===== config.mk =====
export PLATFORM = asap7
export DESIGN_NAME = dest_tracker
export DESIGN_NICKNAME = d
export VERILOG_FILES = /design/src/rtl/dest_tracker.sv
export SDC_FILE = /design/constraint.sdc
export NUM_CORES = 1
export LEC_CHECK = 0
export BUFFER_PORTS_ARGS = -buffer_cell BUFx2_ASAP7_75t_R
export CORE_MARGIN = 2
export CORE_UTILIZATION = 30
export CORNER = TC
export DETAILED_ROUTE_END_ITERATION = 8
export GPL_ROUTABILITY_DRIVEN = 1
export PLACE_DENSITY_LB_ADDON = 0.08
export SLEW_MARGIN = 10
export SYNTH_ARGS = -nofsm -noshare
export SYNTH_HDL_FRONTEND = slang
export SYNTH_SLANG_ARGS = --single-unit

===== constraint.sdc =====
# times in ps, capacitances in fF
create_clock -name in_clk -period 785 [get_ports in_clk]
set_input_delay 157 -clock in_clk [delete_from_list [all_inputs] [get_ports in_clk]]
set_output_delay 157 -clock in_clk [all_outputs]
set_load 3 [all_outputs]

===== src/rtl/dest_tracker.sv =====
// ----------------------------------------------------------------------------
// dest_tracker
//
// Destination-register tracker for the 5-stage MIPS pipeline. It carries each
// instruction's register-write intent {wena, waddr} from ID through the EX,
// MEM and WB stage registers. These registers feed the stall unit's hazard
// comparisons. A bubble is injected into EX on a stall or a flush.
//
// Ports:
//   in_clk          clock, rising edge
//   in_rst          synchronous active-high reset
//   in_id_valid     ID slot holds a real instruction
//   in_id_wena      ID instruction writes a register
//   in_id_waddr     ID instruction destination register
//   in_stall        stall request; a bubble goes to EX and the edge is counted
//   in_flush        ID instruction killed; a bubble goes to EX
//   out_ex_*        EX stage {wena, waddr}
//   out_mem_*       MEM stage {wena, waddr}
//   out_wb_*        WB stage {wena, waddr}
//   out_bubble_cnt  saturating count of stall bubbles
//   out_pending     per-register in-flight write bitmap  (DEST_TRACK_PENDING_EN)
//   out_inflight    number of stages with wena=1         (DEST_TRACK_PENDING_EN)
//
// Optional feature macro: DEST_TRACK_PENDING_EN
// ----------------------------------------------------------------------------
module dest_tracker #(
    parameter int ADDR_W = 5,
    parameter int CNT_W  = 16
) (
    input  logic                 in_clk,
    input  logic                 in_rst,
    input  logic                 in_id_valid,
    input  logic                 in_id_wena,
    input  logic [ADDR_W-1:0]    in_id_waddr,
    input  logic                 in_stall,
    input  logic                 in_flush,
    output logic                 out_ex_wena,
    output logic [ADDR_W-1:0]    out_ex_waddr,
    output logic                 out_mem_wena,
    output logic [ADDR_W-1:0]    out_mem_waddr,
    output logic                 out_wb_wena,
    output logic [ADDR_W-1:0]    out_wb_waddr,
`ifdef DEST_TRACK_PENDING_EN
    output logic [CNT_W-1:0]     out_bubble_cnt,
    output logic [2**ADDR_W-1:0] out_pending,
    output logic [1:0]           out_inflight
`else
    output logic [CNT_W-1:0]     out_bubble_cnt
`endif
);

    logic              ex_wena,  mem_wena,  wb_wena;
    logic [ADDR_W-1:0] ex_waddr, mem_waddr, wb_waddr;
    logic [CNT_W-1:0]  bubble_cnt;

    logic              entry_wena;
    logic [ADDR_W-1:0] entry_waddr;
    logic              bubble;

    // Writes to $0 never enter the tracker, so a zero waddr is always paired
    // with wena=0.
    always_comb begin
        bubble      = in_stall | in_flush;
        entry_wena  = 1'b0;
        entry_waddr = '0;
        if (!bubble && in_id_valid && in_id_wena && (in_id_waddr != '0)) begin
            entry_wena  = 1'b1;
            entry_waddr = in_id_waddr;
        end
    end

    // MEM and WB advance every cycle; stall only affects what enters EX.
    always_ff @(posedge in_clk) begin
        if (in_rst) begin
            ex_wena    <= 1'b0;
            ex_waddr   <= '0;
            mem_wena   <= 1'b0;
            mem_waddr  <= '0;
            wb_wena    <= 1'b0;
            wb_waddr   <= '0;
            bubble_cnt <= '0;
        end else begin
            wb_wena   <= mem_wena;
            wb_waddr  <= mem_waddr;
            mem_wena  <= ex_wena;
            mem_waddr <= ex_waddr;
            ex_wena   <= entry_wena;
            ex_waddr  <= entry_waddr;
            if (in_stall && (bubble_cnt != '1))
                bubble_cnt <= bubble_cnt + 1'b1;
        end
    end

    assign out_ex_wena    = ex_wena;
    assign out_ex_waddr   = ex_waddr;
    assign out_mem_wena   = mem_wena;
    assign out_mem_waddr  = mem_waddr;
    assign out_wb_wena    = wb_wena;
    assign out_wb_waddr   = wb_waddr;
    assign out_bubble_cnt = bubble_cnt;

`ifdef DEST_TRACK_PENDING_EN
    // wena=1 implies waddr!=0, so bit 0 of the bitmap can never be set.
    always_comb begin
        out_pending = '0;
        if (ex_wena)  out_pending[ex_waddr]  = 1'b1;
        if (mem_wena) out_pending[mem_waddr] = 1'b1;
        if (wb_wena)  out_pending[wb_waddr]  = 1'b1;
        out_inflight = {1'b0, ex_wena} + {1'b0, mem_wena} + {1'b0, wb_wena};
    end
`endif

endmodule


Word level (Yosys, flattened, before mapping)
Index checks and enable logic that the tools add are counted.
{"block": "totals", "reg_bits": 34, "inputBits": 11, "output_inout_bits": 34, "elab_cells": 19}
{"block": "op_classes", "n_addsub": 1, "eq_ne": 1, "muxes": 1, "bitwise": 2, "reduce_logical": 7}
{"op": "adder 16 x 1 -> 16 bit, second input constant", "count": 1}
{"op": "inequality test 16 bit, second input constant", "count": 1}
{"op": "nonzero test 5 bit", "count": 1}
{"op": "logical AND 1 bit", "count": 4}
{"op": "OR reduction 2 bit", "count": 1}
{"op": "zero test 1 bit", "count": 1}
{"op": "two-way mux 1 bit", "count": 1}
{"op": "inverter 1 bit", "count": 1}
{"op": "bitwise OR 1 bit", "count": 1}

Depth between registers and ports, before layout
{"block": "depth", "ltp_word": 7, "mapped_depth": 6}

Worst setup path before layout
No wires, ideal clock.
{"block": "synth_path", "path_type": "input port to flip-flop", "from": "input port in_rst", "to": "register ex_wena (netlist: out_ex_wena)", "t_arrival_ps": 287.7, "required_ps": 766.6, "setup_slack_ps": 478.9, "path_stages": 4, "path_buffers": 1, "path_cell_list": "BUFx2 INVx1 AND5x1 OA21x2"}
{"item": "start: declaration", "line_no": "31", "source": "input logic in_rst,"}
{"item": "end signal: assignment", "line_no": "87", "source": "ex_wena <= entry_wena;"}
{"item": "end: declaration", "line_no": "52", "source": "logic ex_wena, mem_wena, wb_wena;"}

Final worst setup path
{"block": "layout_path", "from": "register bubble_cnt[8] (netlist: out_bubble_cnt[8])", "to": "output port out_bubble_cnt[8]"}
{"item": "start: declaration", "line_no": "54", "source": "logic [CNT_W-1:0] bubble_cnt;"}
{"item": "start signal: assignment", "line_no": "90", "source": "bubble_cnt <= bubble_cnt + 1'b1;"}
{"item": "end: declaration", "line_no": "48", "source": "output logic [CNT_W-1:0] out_bubble_cnt"}
No word-level cell between the ends.

==> out/summary.txt <==
Status: complete, no violations
DR WL/cell: 1.60 um
XOR/XNOR Fraction of Synth Area: 0%
Yosys Warn Count: 1
Die Ht: 12.3 um
Worst EP arrival: 180 ps
First-pass GRT wire length: 674 um
Via count: 1384
Worst-path cell chain: INVx1 > BUFx2
Ant diodes: 0
Number of DRC markers in iteration 0: 17
Proportion of layout cells with a drive suffix above 1: 35.3%
Row Count: 30
Final Critical Period: 337 ps
Post-route ant nets: 0
Worst-Skew Late Latency: 52 ps
Fillers: 354
Die Width: 12.3 um
Final net count: 214
Worst Max-Slew Pin Slew: 106 ps
Port buffer count: 44
GPL Wtd Cong: 0.515
First-pass DRT Iterations: 2
Synthesized cell area: 20.6 sq um
Final Slew Violations: 0
Core area: 66.5 sq um
Post-Synthesis Cells: 157
Clock Root Buffer: BUFx2
Most frequent cells in the layout: BUFx2 (49), INVx1 (37), DFFHQNx1 (34)
Maximum clock path buffer count: 2
Detailed placer's ending HPWL: 348 um
Avg Cell Area, Syn: 0.131 sq um
Max Fclk: 2960 MHz
Rel. slew slack: 66.9%
Final Setup Violations: 0
Worst VDD drop: 712 uV
Initial core utilization: 31.0%
Residual overflow from global routing: 0
Setup Skew: 4.54 ps
CTS Buf Count: 5
DR DRC count: 0
P_leak: 0.0233 uW
Compound-Gate Fraction of Synth Area: 10.4%
Share of the synthesized area in the top cell type: 48.2%
Largest family of logic cells by synthesized area: simple AND/OR/NAND/NOR gates
Final worst slack: 448 ps
Area Growth Syn to Fin: 26.8%
CTS Hold Bufs: 0
Fraction of the mapped netlist area in simple logic gates: 30.5%
Area of placed instances: 25.0 sq um
Fin area: 26.1 sq um
Power Dens Cells: 3880 nW/um^2
Gates resized, CTS repair: 0
CP max FO: 4
Post-synthesis sequential area ratio: 48.2%
Ports: 45
CTS tree: built
Setup TNS: 0 ps
Clock-pin slew on the worst setup and hold paths: 32 ps
Crit-path max cell delay: 68 ps
Number of global-route vias before repair: 1391
Dpl ws: 394 ps
Synthesized net count: 168
Drt via density: 5.24
All-Layer GR Usage: 3.54%
Critical path type: reg2out
Area leader, netlist: DFFHQNx1
Crit end category: primary output
Non-filler instance count after layout: 264
Dominant cells by area after synthesis: DFFHQNx1 (48%), INVx1 (7.9%), NOR2x1 (6.4%)
Postcts setup bufs: 0
Register bit total from synthesis: 34
RSZ-0062 raised after global routing: no
Post-Route WL: 423 um
Commonest non-fill, non-tap cell in the layout: BUFx2
Max Cap Viol: 0
CP startpoint kind: flip-flop
Crit-path slowest cell: DFFHQNx1
Cell count after placement: 256
Die area: 151 sq um
H-tree Lvls: 2
Min-delay worst type: reg2reg
Distinct cells, synth: 27
WP data required: 628 ps
Final Hold Viols: 0
Sink Count: 34
Largest net degree at the start of global routing: 20
Adder-Cell Fraction of Synth Area: 0%
Period utilization: 43.0%
==> flip-flops by register name (all words and copies together), names as in the netlist <==
signal,count
out_wb_waddr,5
out_ex_wena,1
out_bubble_cnt,16
out_mem_wena,1
out_ex_waddr,5
out_mem_waddr,5
out_wb_wena,1
==> per-layer routing <==
layer | GRT usage (%) | vias up | wire length, um
M3 | 6.64 | 63 | 196
M6 | 0 | 0 | 0
M4 | 1.80 | 34 | 32
M7 | 0 | - | 0
M2 | 6.86 | 689 | 162
M1 | - | 598 | -
M5 | 2.17 | 0 | 32
==> cell families after synthesis <==
logic type,after synthesis
DFF,34
AOI/OAI and AO/OA,19
and+or+nand+nor,61
buffers and inverters,43
==> layout make-up <==
cell class	count	area, sq um	area share [%]
clock buffer	8	1.12	4.30
tap	60	1.75	6.70
timing repair buffer	44	3.21	12.3
multi-input combinational	80	8.43	32.3
sequential	34	9.91	38.0
inverter	38	1.68	6.42
==> per-stage QoR <==
stage | total power, uW | utilization [%] | hold slack [ps]
floorplan | 57.3 | - | 53.1
global placement | 59.1 | 37.6 | 54.2
detailed placement | 59.1 | 37.6 | 54.3
CTS | 102 | 39.3 | 49.9
global route | 104 | 39.3 | 52.1
finish | 101 | 39.3 | 50.6
==> cell usage after synthesis <==
cell      number
AND2x2         7
AND3x1         5
AND3x2         4
AND4x1         1
AND5x1         3
AO21x1         5
AO32x1         1
AOI211x1       1
AOI21x1        4
AOI221x1       1
BUFx12f        1
BUFx2          3
BUFx3          1
DFFHQNx1      34
INVx1         37
INVx2          1
NAND2x1        4
NAND3x2        1
NOR2x1        15
NOR3x1         5
OA21x2         5
OAI21x1        2
OR2x2          1
OR3x1          4
OR4x1          7
OR4x2          1
OR5x1          3
==> report_power, final <==
group | switching [uW] | total (uW) | leakage, uW | internal (uW)
combinational | 2.79 | 4.85 | 0.0144 | 2.04
sequential | 0.422 | 51.8 | 0.00745 | 51.4
clock | 17.8 | 44.5 | 0.00150 | 26.7
total | 21.0 | 101 | 0.0233 | 80.1
==> worst paths after layout <==
| path | endpoint | start | slack, ps | depth (start not counted) |
|---|---|---|---|---|
| max | out_bubble_cnt[8] | out_bubble_cnt[8] | 448 | 2 |
| max reg2reg | out_bubble_cnt[2] | out_bubble_cnt[7] | 478 | 4 |
| min reg2reg | out_mem_waddr[0] | out_ex_waddr[0] | 51 | 1 |
| min | out_mem_waddr[0] | out_ex_waddr[0] | 51 | 1 |
==> critical path: cells and delay by family, from the launching register on <==
family	cells	cell delay [ps]
DFF	1	68
buffers and inverters	2	60
Power figures use the tool's default switching activity.
